==> src/rtl/bcd_pkg.sv <==
// Shared BCD definitions used by bcd_bin and bin_bcd: FSM encoding, digit
// geometry and range limits.
package bcd_pkg;

    localparam int DIGIT_W = 4;
    localparam int HUND_W  = 2;

    localparam logic [7:0] BIN_MAX   = 8'd255;
    localparam logic [3:0] DIGIT_MAX = 4'd9;

    localparam logic [1:0] ST_IDLE = 2'd0;
    localparam logic [1:0] ST_HUND = 2'd1;
    localparam logic [1:0] ST_TENS = 2'd2;
    localparam logic [1:0] ST_ONES = 2'd3;

    function automatic logic digit_bad(input logic [DIGIT_W-1:0] d);
        return (d > DIGIT_MAX);
    endfunction

endpackage

==> src/rtl/bcd_mul10_add.sv <==
// Combinational acc*10 + digit using shifts and adds only.
module bcd_mul10_add
    import bcd_pkg::*;
(
    input  logic [8:0]         acc,
    input  logic [DIGIT_W-1:0] digit,
    output logic [8:0]         result
);

    assign result = (acc << 3'd3) + (acc << 3'd1) + {5'b0_0000, digit};

endmodule

==> src/rtl/bcd_bin.sv <==
// Sequential 3-digit BCD to 8-bit binary converter, one multiply-by-10
// accumulate step per digit (hundreds, tens, ones).
module bcd_bin
    import bcd_pkg::*;
#(
    parameter bit SAT_EN = 1'b1,
    parameter int BCD_W  = 10,
    parameter int BIN_W  = 8
) (
    input  logic             clk,
    input  logic             rst_n,
    input  logic [BCD_W-1:0] bcd_in,
    input  logic             din_vld,
    output logic             busy,
    output logic [BIN_W-1:0] bin_out,
    output logic             dout_vld,
    output logic             ovf,
    output logic             err
);

    logic [1:0]         state_r;
    logic [BCD_W-1:0]   bcd_r;
    logic [8:0]         acc_r;
    logic               busy_r;
    logic [BIN_W-1:0]   bin_out_r;
    logic               dout_vld_r;
    logic               ovf_r;
    logic               err_r;

    logic [DIGIT_W-1:0] digit_s;
    logic [8:0]         mul_s;
    logic               err_s;
    logic               ovf_s;
    logic [BIN_W-1:0]   res_s;

    // Digit feeding the shared multiply-accumulate, chosen by the current step.
    // acc is zero in HUND, so acc*10 + hundreds reduces to the hundreds digit.
    always_comb begin
        digit_s = {DIGIT_W{1'b0}};
        case (state_r)
            ST_HUND: digit_s = {{(DIGIT_W-HUND_W){1'b0}}, bcd_r[9:8]};
            ST_TENS: digit_s = bcd_r[7:4];
            ST_ONES: digit_s = bcd_r[3:0];
            default: digit_s = {DIGIT_W{1'b0}};
        endcase
    end

    bcd_mul10_add u_mul10 (
        .acc    (acc_r),
        .digit  (digit_s),
        .result (mul_s)
    );

    assign err_s = digit_bad(bcd_r[7:4]) | digit_bad(bcd_r[3:0]);

    // Final result shaping: an invalid digit forces a clean zero result.
    always_comb begin
        ovf_s = 1'b0;
        res_s = mul_s[7:0];
        if (err_s) begin
            ovf_s = 1'b0;
            res_s = {BIN_W{1'b0}};
        end else if (mul_s > {1'b0, BIN_MAX}) begin
            ovf_s = 1'b1;
            res_s = SAT_EN ? BIN_MAX : mul_s[7:0];
        end else begin
            ovf_s = 1'b0;
            res_s = mul_s[7:0];
        end
    end

    // Conversion FSM and registered outputs; din_vld only matters in IDLE.
    always_ff @(posedge clk) begin
        if (!rst_n) begin
            state_r    <= ST_IDLE;
            bcd_r      <= {BCD_W{1'b0}};
            acc_r      <= 9'd0;
            busy_r     <= 1'b0;
            bin_out_r  <= {BIN_W{1'b0}};
            dout_vld_r <= 1'b0;
            ovf_r      <= 1'b0;
            err_r      <= 1'b0;
        end else begin
            dout_vld_r <= 1'b0;
            case (state_r)
                ST_IDLE: begin
                    if (din_vld) begin
                        bcd_r   <= bcd_in;
                        acc_r   <= 9'd0;
                        busy_r  <= 1'b1;
                        state_r <= ST_HUND;
                    end
                end
                ST_HUND: begin
                    acc_r   <= mul_s;
                    state_r <= ST_TENS;
                end
                ST_TENS: begin
                    acc_r   <= mul_s;
                    state_r <= ST_ONES;
                end
                ST_ONES: begin
                    bin_out_r  <= res_s;
                    ovf_r      <= ovf_s;
                    err_r      <= err_s;
                    dout_vld_r <= 1'b1;
                    busy_r     <= 1'b0;
                    state_r    <= ST_IDLE;
                end
                default: begin
                    busy_r  <= 1'b0;
                    state_r <= ST_IDLE;
                end
            endcase
        end
    end

    assign busy     = busy_r;
    assign bin_out  = bin_out_r;
    assign dout_vld = dout_vld_r;
    assign ovf      = ovf_r;
    assign err      = err_r;

endmodule
==> config.mk <==
export PLATFORM = asap7
export DESIGN_NAME = bcd_bin
export DESIGN_NICKNAME = d
export VERILOG_FILES = /design/src/rtl/bcd_pkg.sv /design/src/rtl/bcd_mul10_add.sv /design/src/rtl/bcd_bin.sv
export SDC_FILE = /design/constraint.sdc
export NUM_CORES = 1
export LEC_CHECK = 0
export BUFFER_PORTS_ARGS = -buffer_cell BUFx2_ASAP7_75t_R
export CAP_MARGIN = 5
export CORE_MARGIN = 1
export CORE_UTILIZATION = 40
export CORNER = BC
export DETAILED_ROUTE_END_ITERATION = 12
export SLEW_MARGIN = 20
export SYNTH_ARGS = -nofsm -noshare
export SYNTH_HDL_FRONTEND = slang
export SYNTH_HIERARCHICAL = 1
export SYNTH_MINIMUM_KEEP_SIZE = 0
export SYNTH_SLANG_ARGS = --single-unit
==> constraint.sdc <==
# times in ps, capacitances in fF
create_clock -name clk -period 460 [get_ports clk]
set_clock_uncertainty 20 [all_clocks]
set_input_delay 69 -clock clk [delete_from_list [all_inputs] [get_ports clk]]
set_output_delay 69 -clock clk [all_outputs]
set_load 2 [all_outputs]
==> results.sh, run 1 <==
export IMPL_status="complete, no violations"
export IMPL_p_per_area_nw_per_um2=7262
export IMPL_maxCapViolations=0
export IMPL_syn_to_final_growth_pct=9.501
export IMPL_arrival_ps=422
export IMPL_finalCritPeriodShare=0.8963
export IMPL_post_drt_wl_per_cell_um=1.482
export IMPL_groute_usage_overall=0.05306
export IMPL_slew_headroom=0.7177
export IMPL_syn_nets=238
export IMPL_cts_sinks=32
export IMPL_portBuffers=24
export IMPL_cts_buffer_depth=2
export IMPL_design_die_area_um2=108.2
export IMPL_max_freq_mhz=2425
export IMPL_crit_path_end_kind="flip-flop"
export IMPL_clk_latency_ps=37
export IMPL_path_clk_slew_ps=23
export IMPL_post_dp_hpwl_um=331.5
export IMPL_report_power_total_mw=0.2246
export IMPL_num_vias=1816
export IMPL_ir_drop_v=0.001330
export IMPL_drv_slew=0
export IMPL_core_area_um2=67.80
export IMPL_htree_levels=2
export IMPL_grt_max_degree=35
export IMPL_drc_errors=0
export IMPL_path_delay_family="compound AO/OA/AOI/OAI gates"
export IMPL_setup_tns_ps=0
export IMPL_finalSetupViolCount=0
export IMPL_r2r_slack_ps=48
export IMPL_drt_total_wl_um=446
export IMPL_ctsResizeCount=0
export IMPL_dr_pass1_iters=2
export IMPL_required_ps=470
export IMPL_hold_path_class="flip-flop to flip-flop"
export IMPL_cts_buffers=5
export IMPL_rsz0062_at_grt="no"
export IMPL_die_x_um=10.40
export IMPL_start_kind="flip-flop"
export IMPL_layout_nets=256
export IMPL_period_needed_ps=412.3
export IMPL_place_congestion=0.5134
export IMPL_max_stage_delay_ps=78
export IMPL_cts_setup_buffers=0
export IMPL_crit_buf_inv=3
export IMPL_finalHoldViolCount=0
export IMPL_die_y_um=10.40
export IMPL_worst_slew_pin_slew_ps=90.35
export IMPL_tritoncts="built"
export IMPL_drt_iter0_drc=32
export IMPL_ctsHoldBuffers=0
export IMPL_io_pins=25
export IMPL_drive_above_1_share=0.4523
export IMPL_ant_nets=0
export IMPL_cp_max_fo=9
export IMPL_grt_pass1_vias=1760
export IMPL_slowest_stage="FAx1"
export IMPL_netlist_area_um2=28.24
export IMPL_grt_first_pass_wirelength_um=759
export IMPL_leakagePower_nw=21.35
export IMPL_syn_inst=223
export IMPL_overflow=0
export IMPL_initial_core_util=0.4166
export IMPL_cts_root_buf="BUFx2"
export IMPL_crit_chain="INVx1 > OA211x2 > INVx1 > FAx1 > FAx1 > INVx1 > OA21x2 > AO32x1 > AO21x1 > OA21x2 > XNOR2x1 > OA21x2 > AO21x1 > AND3x2"
export IMPL_via_per_inst=6.033
export IMPL_crit_type="flip-flop to flip-flop"
export IMPL_rows=30
export IMPL_diodes=0
export IMPL_yosysWarnings=33
export IMPL_syn_area_per_cell_um2=0.1266
## tightest hold or removal path, delay by kind of cell (launching register included)
family	cells	cell delay, ps
AO/OA/AOI/OAI	1	15
buffers and inverters	1	8
flip-flops	1	37
## path summary, 6_finish.rpt
path | startpoint | endpoint | depth (start not counted)
setup / recovery | state_r[1]$_SDFFE_PN0P_ | bin_out[2]$_SDFFE_PN0P_ | 14
hold reg to reg | acc_r[7]$_SDFFE_PN0P_ | acc_r[7]$_SDFFE_PN0P_ | 2
hold / removal | acc_r[7]$_SDFFE_PN0P_ | acc_r[7]$_SDFFE_PN0P_ | 2
setup reg to reg | state_r[1]$_SDFFE_PN0P_ | bin_out[2]$_SDFFE_PN0P_ | 14
## sequential cells by signal (all words and copies together) (netlist names)
register and cells:
bin_out 8, err 1, ovf 1, dout_vld 1
acc_r 8, busy 1, state_r 2, bcd_r 10
## power breakdown
| group | internal [mW] | total (mW) | switching [mW] | leakage, nW |
|---|---|---|---|---|
| clock network | 0.0251 | 0.0603 | 0.0352 | 0.391 |
| registers | 0.112 | 0.117 | 0.00418 | 5.23 |
| logic | 0.0230 | 0.0477 | 0.0247 | 15.7 |
| total | 0.160 | 0.225 | 0.0641 | 21.4 |
## cell type report
| type | instances | area, µm² |
|---|---|---|
| timing repair buffer | 27 | 2.012 |
| inverter | 35 | 1.531 |
| clock buffer | 7 | 0.5978 |
| fill | 380 | 36.87 |
| tap | 60 | 1.750 |
| sequential | 32 | 9.331 |
| multi-input combinational | 140 | 15.70 |
## per-layer routing
layer	up-vias	GRT usage	share of wire	wire length (µm)
M5	0	0.01691	0.029	13
M2	959	0.1163	0.42	188
M4	15	0.02254	0.065	29
M7	-	0	0	0
M6	0	0	0	0
M3	63	0.1031	0.48	214
M1	779	-	-	-
## layout by cell type (no fill, tap or decap), types with 8 or more instances in the layout
cell type and count:
AO21x1 20, DFFHQNx1 32, XNOR2x2 8, INVx1 35, XOR2x2 8, OA211x2 15, AND2x2 11, AO32x1 10
NAND2x1 13, BUFx2 29, OA21x2 13
## per-stage QoR
stage	area, µm²	cells	hold slack [ps]	util	worst slack [ps]
finish	30.92	301	25.37	0.4561	47.70
global route	30.92	301	26.98	0.4561	28.91
CTS	30.92	301	25.42	0.4561	46.12
detailed placement	30.33	294	25.18	0.4473	44.83
global placement	30.33	294	24.77	0.4473	51.11
floorplan	28.24	223	23.88	-	50.55
No activity file was read; power rests on OpenSTA's default activity.
==> run 2, diff against run 1 <==
- ABC_AREA: not set -> 1
- CORE_UTILIZATION: 40 -> 30
==> run 2 against run 1 <==
Compared with the run above:
- count of clock-buffer cells in the layout is the same
- combinational power rose by 10%
- critical path depth rose by 1
- via count is 0.88% higher
- maximum frequency grew 0.15%
- cell area grew 12%
- sequential cell count is the same
- worst setup slack gained 0.62 ps
- clock power rose by 66%
- die area rose by 36%
- worst hold slack got worse by 8.0 ps
- critical path type unchanged
- highest routed layer unchanged
==> results.sh, run 2 <==
export IMPL_cts_buffer_depth=2
export IMPL_clk_latency_ps=39
export IMPL_slowest_stage="FAx1"
export IMPL_p_comb_frac=0.192
export IMPL_syn_nets=271
export IMPL_groute_usage_overall=0.04160
export IMPL_drive_above_1_share=0.2000
export IMPL_setup_tns_ps=0
export IMPL_max_freq_mhz=2429
export IMPL_p_int_mw=0.1916
export IMPL_drt_iter0_drc=17
export IMPL_htree_levels=2
export IMPL_grt_busiest_layer="M2"
export IMPL_die_x_um=12.14
export IMPL_swShare=0.3023
export IMPL_cpMostUsedCell="NOR2x1"
export IMPL_post_drt_wl_per_cell_um=1.324
export IMPL_r2r_start="state_r[0]$_SDFFE_PN0P_"
export IMPL_post_dp_hpwl_um=375.3
export IMPL_switchingPower_mw=0.08303
export IMPL_drv_slew=0
export IMPL_cts_root_buf="BUFx2"
export IMPL_finalHoldViolCount=0
export IMPL_hold_path_class="flip-flop to flip-flop"
export IMPL_yosysWarnings=33
export IMPL_num_vias=1832
export IMPL_crit_path_end_kind="flip-flop"
export IMPL_cp_max_fo=9
export IMPL_ant_nets=0
export IMPL_seqPwrFrac=0.443
export IMPL_design_die_area_um2=147.4
export IMPL_grt_max_degree=23
export IMPL_grt_util_m2=0.09545
export IMPL_layout_nets=289
export IMPL_dp_slack_ps=49.81
export IMPL_grt_m4_usage=0.01827
export IMPL_setup_slack_ps=48.31
export IMPL_tritoncts="built"
export IMPL_final_cell_mix="INVx1 (49), NOR2x1 (44), OAI21x1 (41)"
export IMPL_via_per_inst=5.249
export IMPL_core_area_um2=100.9
export IMPL_hp_start="bcd_r[4]$_SDFFE_PN0P_"
export IMPL_slew_headroom=0.4803
export IMPL_start_kind="flip-flop"
export IMPL_max_stage_delay_ps=69
export IMPL_place_congestion=0.5011
export IMPL_crit_chain="INVx1 > NOR2x1 > AO22x1 > INVx1 > FAx1 > FAx1 > INVx1 > OAI21x1 > NOR2x1 > OAI21x1 > XOR2x1 > NOR2x1 > NOR2x1 > OAI21x1 > NOR2x1"
export IMPL_required_ps=470
export IMPL_crit_type="flip-flop to flip-flop"
export IMPL_grt_first_pass_wirelength_um=801
export IMPL_leakagePower_nw=20.31
export IMPL_syn_to_final_growth_pct=12.38
export IMPL_finalCritPeriodShare=0.8950
export IMPL_ir_drop_v=0.002595
export IMPL_final_common_cell="INVx1"
export IMPL_rsz0062_at_grt="no"
export IMPL_pwr_share_clk=0.365
export IMPL_finalSetupViolCount=0
export IMPL_regMostFlops="bcd_r"
export IMPL_grt_pass1_vias=1845
export IMPL_wl_m3_um=208
export IMPL_period_needed_ps=411.7
export IMPL_maxCapViolations=0
export IMPL_syn_inst=256
export IMPL_p_per_area_nw_per_um2=7921
export IMPL_drc_errors=0
export IMPL_diodes=0
export IMPL_rows=37
export IMPL_arrival_ps=421
export IMPL_io_pins=25
export IMPL_overflow=0
export IMPL_ctsResizeCount=0
export IMPL_ctsHoldBuffers=0
export IMPL_cts_buffers=5
export IMPL_cts_setup_buffers=0
export IMPL_portBuffers=24
export IMPL_drt_total_wl_um=462
export IMPL_initial_core_util=0.3058
export IMPL_drt_m2_wl_um=210
export IMPL_grtUsagem3=0.07657
export IMPL_largest_reg_flops=10
export IMPL_cts_sinks=32
export IMPL_path_clk_slew_ps=25
export IMPL_syn_area_per_cell_um2=0.1205
export IMPL_wl_m4_um=30
export IMPL_die_y_um=12.14
export IMPL_worst_slew_pin_slew_ps=166.3
export IMPL_dr_pass1_iters=2
export IMPL_crit_start="state_r[0]$_SDFFE_PN0P_"
export IMPL_netlist_area_um2=30.85
export IMPL_status="complete, no violations"
[run 2: power by group through the flow]
stage,Combinational (mW),Sequential [mW],Clock [mW]
after floorplan,0.0515,0.123,0
after global placement,0.0534,0.126,0
after detailed placement,0.0533,0.126,0
after CTS,0.0534,0.122,0.101
after global routing,0.0559,0.122,0.105
final,0.0527,0.122,0.100
[run 2: per-stage QoR]
stage | instance area, µm² | utilization | instances | hold WS, ps | total power [mW]
after floorplan | 30.85 | - | 256 | 15.13 | 0.1745
after global placement | 33.56 | 0.3327 | 341 | 16.46 | 0.1793
after detailed placement | 33.56 | 0.3327 | 341 | 16.79 | 0.1793
after CTS | 34.67 | 0.3437 | 349 | 17.34 | 0.2763
after global routing | 34.67 | 0.3437 | 349 | 18.78 | 0.2829
final | 34.67 | 0.3437 | 349 | 17.39 | 0.2746
[run 2: metal layers]
| metal | vias to the layer above | share of wire |
|---|---|---|
| M1 | 800 | - |
| M2 | 957 | 0.45 |
| M3 | 60 | 0.45 |
| M4 | 15 | 0.065 |
| M5 | 0 | 0.028 |
| M6 | 0 | 0 |
| M7 | - | 0 |
[run 2: final cells by class]
| cell class | count | area [µm²] |
|---|---|---|
| Fill cell | 512 | 66.21 |
| Clock inverter | 1 | 0.07290 |
| Timing Repair Buffer | 25 | 1.837 |
| Clock buffer | 7 | 1.035 |
| Multi-Input combinational cell | 159 | 17.98 |
| Inverter | 51 | 2.260 |
| Sequential cell | 32 | 9.331 |
| Tap cell | 74 | 2.158 |
[run 2: worst paths after layout]
path | to | slack (ps) | depth (start not counted)
setup / recovery | bin_out[0]$_SDFFE_PN0P_ | 48 | 15
hold / removal | bcd_r[4]$_SDFFE_PN0P_ | 17 | 1
setup reg to reg | bin_out[0]$_SDFFE_PN0P_ | 48 | 15
hold reg to reg | bcd_r[4]$_SDFFE_PN0P_ | 17 | 1
[run 2: worst max-delay path: cells and delay by family, from the launching register on]
family / cells / cell delay (ps)
AOI/OAI and AO/OA: 4 / 57
xor gates and xnor gates: 1 / 39
adders and majority gates: 2 / 110
buffers and inverters: 3 / 43
DFF: 1 / 59
and+or+nand+nor: 5 / 70
==> run 3, diff against run 2 <==
- REMOVE_ABC_BUFFERS: not set -> 1
==> run 3 against run 2 <==
Compared with the run above:
- first-iteration DRC count is 24% lower
- worst setup slack better by 4.3 ps
- worst hold slack worse by 0.46 ps
- cell count stayed put
- critical path type unchanged
- die area stayed put
- global-route usage is 0.11 points lower
- routed wire length is 0.87% lower
- via count is 2.7% higher
- sequential cell count stayed put
- clock power is 13% lower
==> results.sh, run 3 (synthesis results as in run 2) <==
export IMPL_drt_total_wl_um=458
export IMPL_ctsHoldBuffers=0
export IMPL_grt_busiest_layer="M2"
export IMPL_grt_max_degree=25
export IMPL_drt_iter0_drc=13
export IMPL_cts_buffer_depth=2
export IMPL_grt_pass1_vias=1831
export IMPL_final_cell_mix="INVx1 (49), NOR2x1 (44), OAI21x1 (41)"
export IMPL_cts_root_buf="BUFx2"
export IMPL_fillerInstances=530
export IMPL_ctsResizeCount=0
export IMPL_hp_start="bcd_r[4]$_SDFFE_PN0P_"
export IMPL_start_kind="flip-flop"
export IMPL_status="complete, no violations"
export IMPL_cpMostUsedCell="NOR2x1"
export IMPL_crit_type="flip-flop to flip-flop"
export IMPL_arrival_ps=416
export IMPL_multiInputGateArea_um2=17.98
export IMPL_grt_first_pass_wirelength_um=787
export IMPL_report_power_total_mw=0.2615
export IMPL_post_drt_wl_per_cell_um=1.312
export IMPL_required_ps=469
export IMPL_ir_drop_v=0.002251
export IMPL_rsz0062_at_grt="no"
export IMPL_path_delay_family="adder cells"
export IMPL_core_area_um2=100.9
export IMPL_finalCritPeriodShare=0.8857
export IMPL_grt_m4_usage=0.01801
export IMPL_io_pins=25
export IMPL_p_per_area_nw_per_um2=7579
export IMPL_setup_tns_ps=0
export IMPL_max_freq_mhz=2455
export IMPL_drive_above_1_share=0.2000
export IMPL_diodes=0
export IMPL_period_needed_ps=407.4
export IMPL_leakagePower_nw=20.12
export IMPL_path_clk_slew_ps=23
export IMPL_die_x_um=12.14
export IMPL_final_cells=349
export IMPL_rows=37
export IMPL_regArea_um2=9.331
export IMPL_cts_setup_buffers=0
export IMPL_drv_slew=0
export IMPL_crit_start="state_r[0]$_SDFFE_PN0P_"
export IMPL_drc_errors=0
export IMPL_portBuffers=24
export IMPL_dpl_cell_count=341
export IMPL_initial_core_util=0.3058
export IMPL_crit_buf_inv=3
export IMPL_ant_nets=0
export IMPL_die_y_um=12.14
export IMPL_largest_reg_flops=10
export IMPL_layout_nets=289
export IMPL_finalSetupViolCount=0
export IMPL_max_stage_delay_ps=66
export IMPL_place_area_um2=33.56
export IMPL_cts_buffers=5
export IMPL_groute_usage_overall=0.04048
export IMPL_grtUsagem3=0.07843
export IMPL_worst_slew_pin_slew_ps=169.4
export IMPL_dr_pass1_iters=2
export IMPL_via_per_inst=5.390
export IMPL_slew_headroom=0.4707
export IMPL_num_vias=1881
export IMPL_cts_sinks=32
export IMPL_crit_chain="INVx1 > NOR2x1 > AO22x1 > INVx1 > FAx1 > FAx1 > INVx1 > OAI21x1 > NOR2x1 > OAI21x1 > XOR2x1 > NOR2x1 > NOR2x1 > OAI21x1 > NOR2x1"
export IMPL_grt_util_m2=0.09126
export IMPL_post_dp_hpwl_um=373.3
export IMPL_place_congestion=0.5376
export IMPL_tritoncts="built"
export IMPL_regMostFlops="bcd_r"
export IMPL_slowest_stage="FAx1"
export IMPL_htree_levels=2
export IMPL_final_common_cell="INVx1"
export IMPL_hold_path_class="flip-flop to flip-flop"
export IMPL_crit_path_end_kind="flip-flop"
export IMPL_overflow=0
export IMPL_finalHoldViolCount=0
export IMPL_design_die_area_um2=147.4
export IMPL_clk_latency_ps=38
export IMPL_fin_area_um2=34.51
export IMPL_r2r_start="state_r[0]$_SDFFE_PN0P_"
export IMPL_maxCapViolations=0
export IMPL_hold_slack_ps=16.93
export IMPL_cp_max_fo=9
export IMPL_syn_to_final_growth_pct=11.86
run 3: changes by cell type in the layout (fill, tap and decap cells not counted):
cell,change
BUFx24,-1
INVx3,-1
BUFx4f,+1
BUFx12,+1
run 3: final timing paths:
check                            end  slack [ps]  cells past startpoint
max          bin_out[0]$_SDFFE_PN0P_          53                     15
min            bcd_r[4]$_SDFFE_PN0P_          17                      1
max reg2reg  bin_out[0]$_SDFFE_PN0P_          53                     15
min reg2reg    bcd_r[4]$_SDFFE_PN0P_          17                      1
run 3: metrics by stage:
step	setup slack [ps]	util
floorplan	51.01	-
global placement	54.81	0.3327
detailed placement	50.21	0.3327
CTS	51.79	0.3421
global route	32.33	0.3421
finish	52.59	0.3421
run 3: layer usage:
metal	vias up	routed length, µm
M1	800	-
M2	1009	198
M3	54	219
M4	18	30
M5	0	9
M6	0	0
M7	-	0
run 3: area by class of cell:
class                      count  area share
multi-input combinational    159      0.5209
clock buffer                   8     0.02746
tap                           74     0.06253
inverter                      51     0.06548
sequential                    32      0.2704
timing repair buffer          25     0.05323
run 3: power breakdown:
| part | internal (mW) | switching (mW) | leakage (nW) |
|---|---|---|---|
| Combinational | 0.0185 | 0.0347 | 14.1 |
| Sequential | 0.114 | 0.00778 | 5.23 |
| Clock | 0.0491 | 0.0377 | 0.761 |
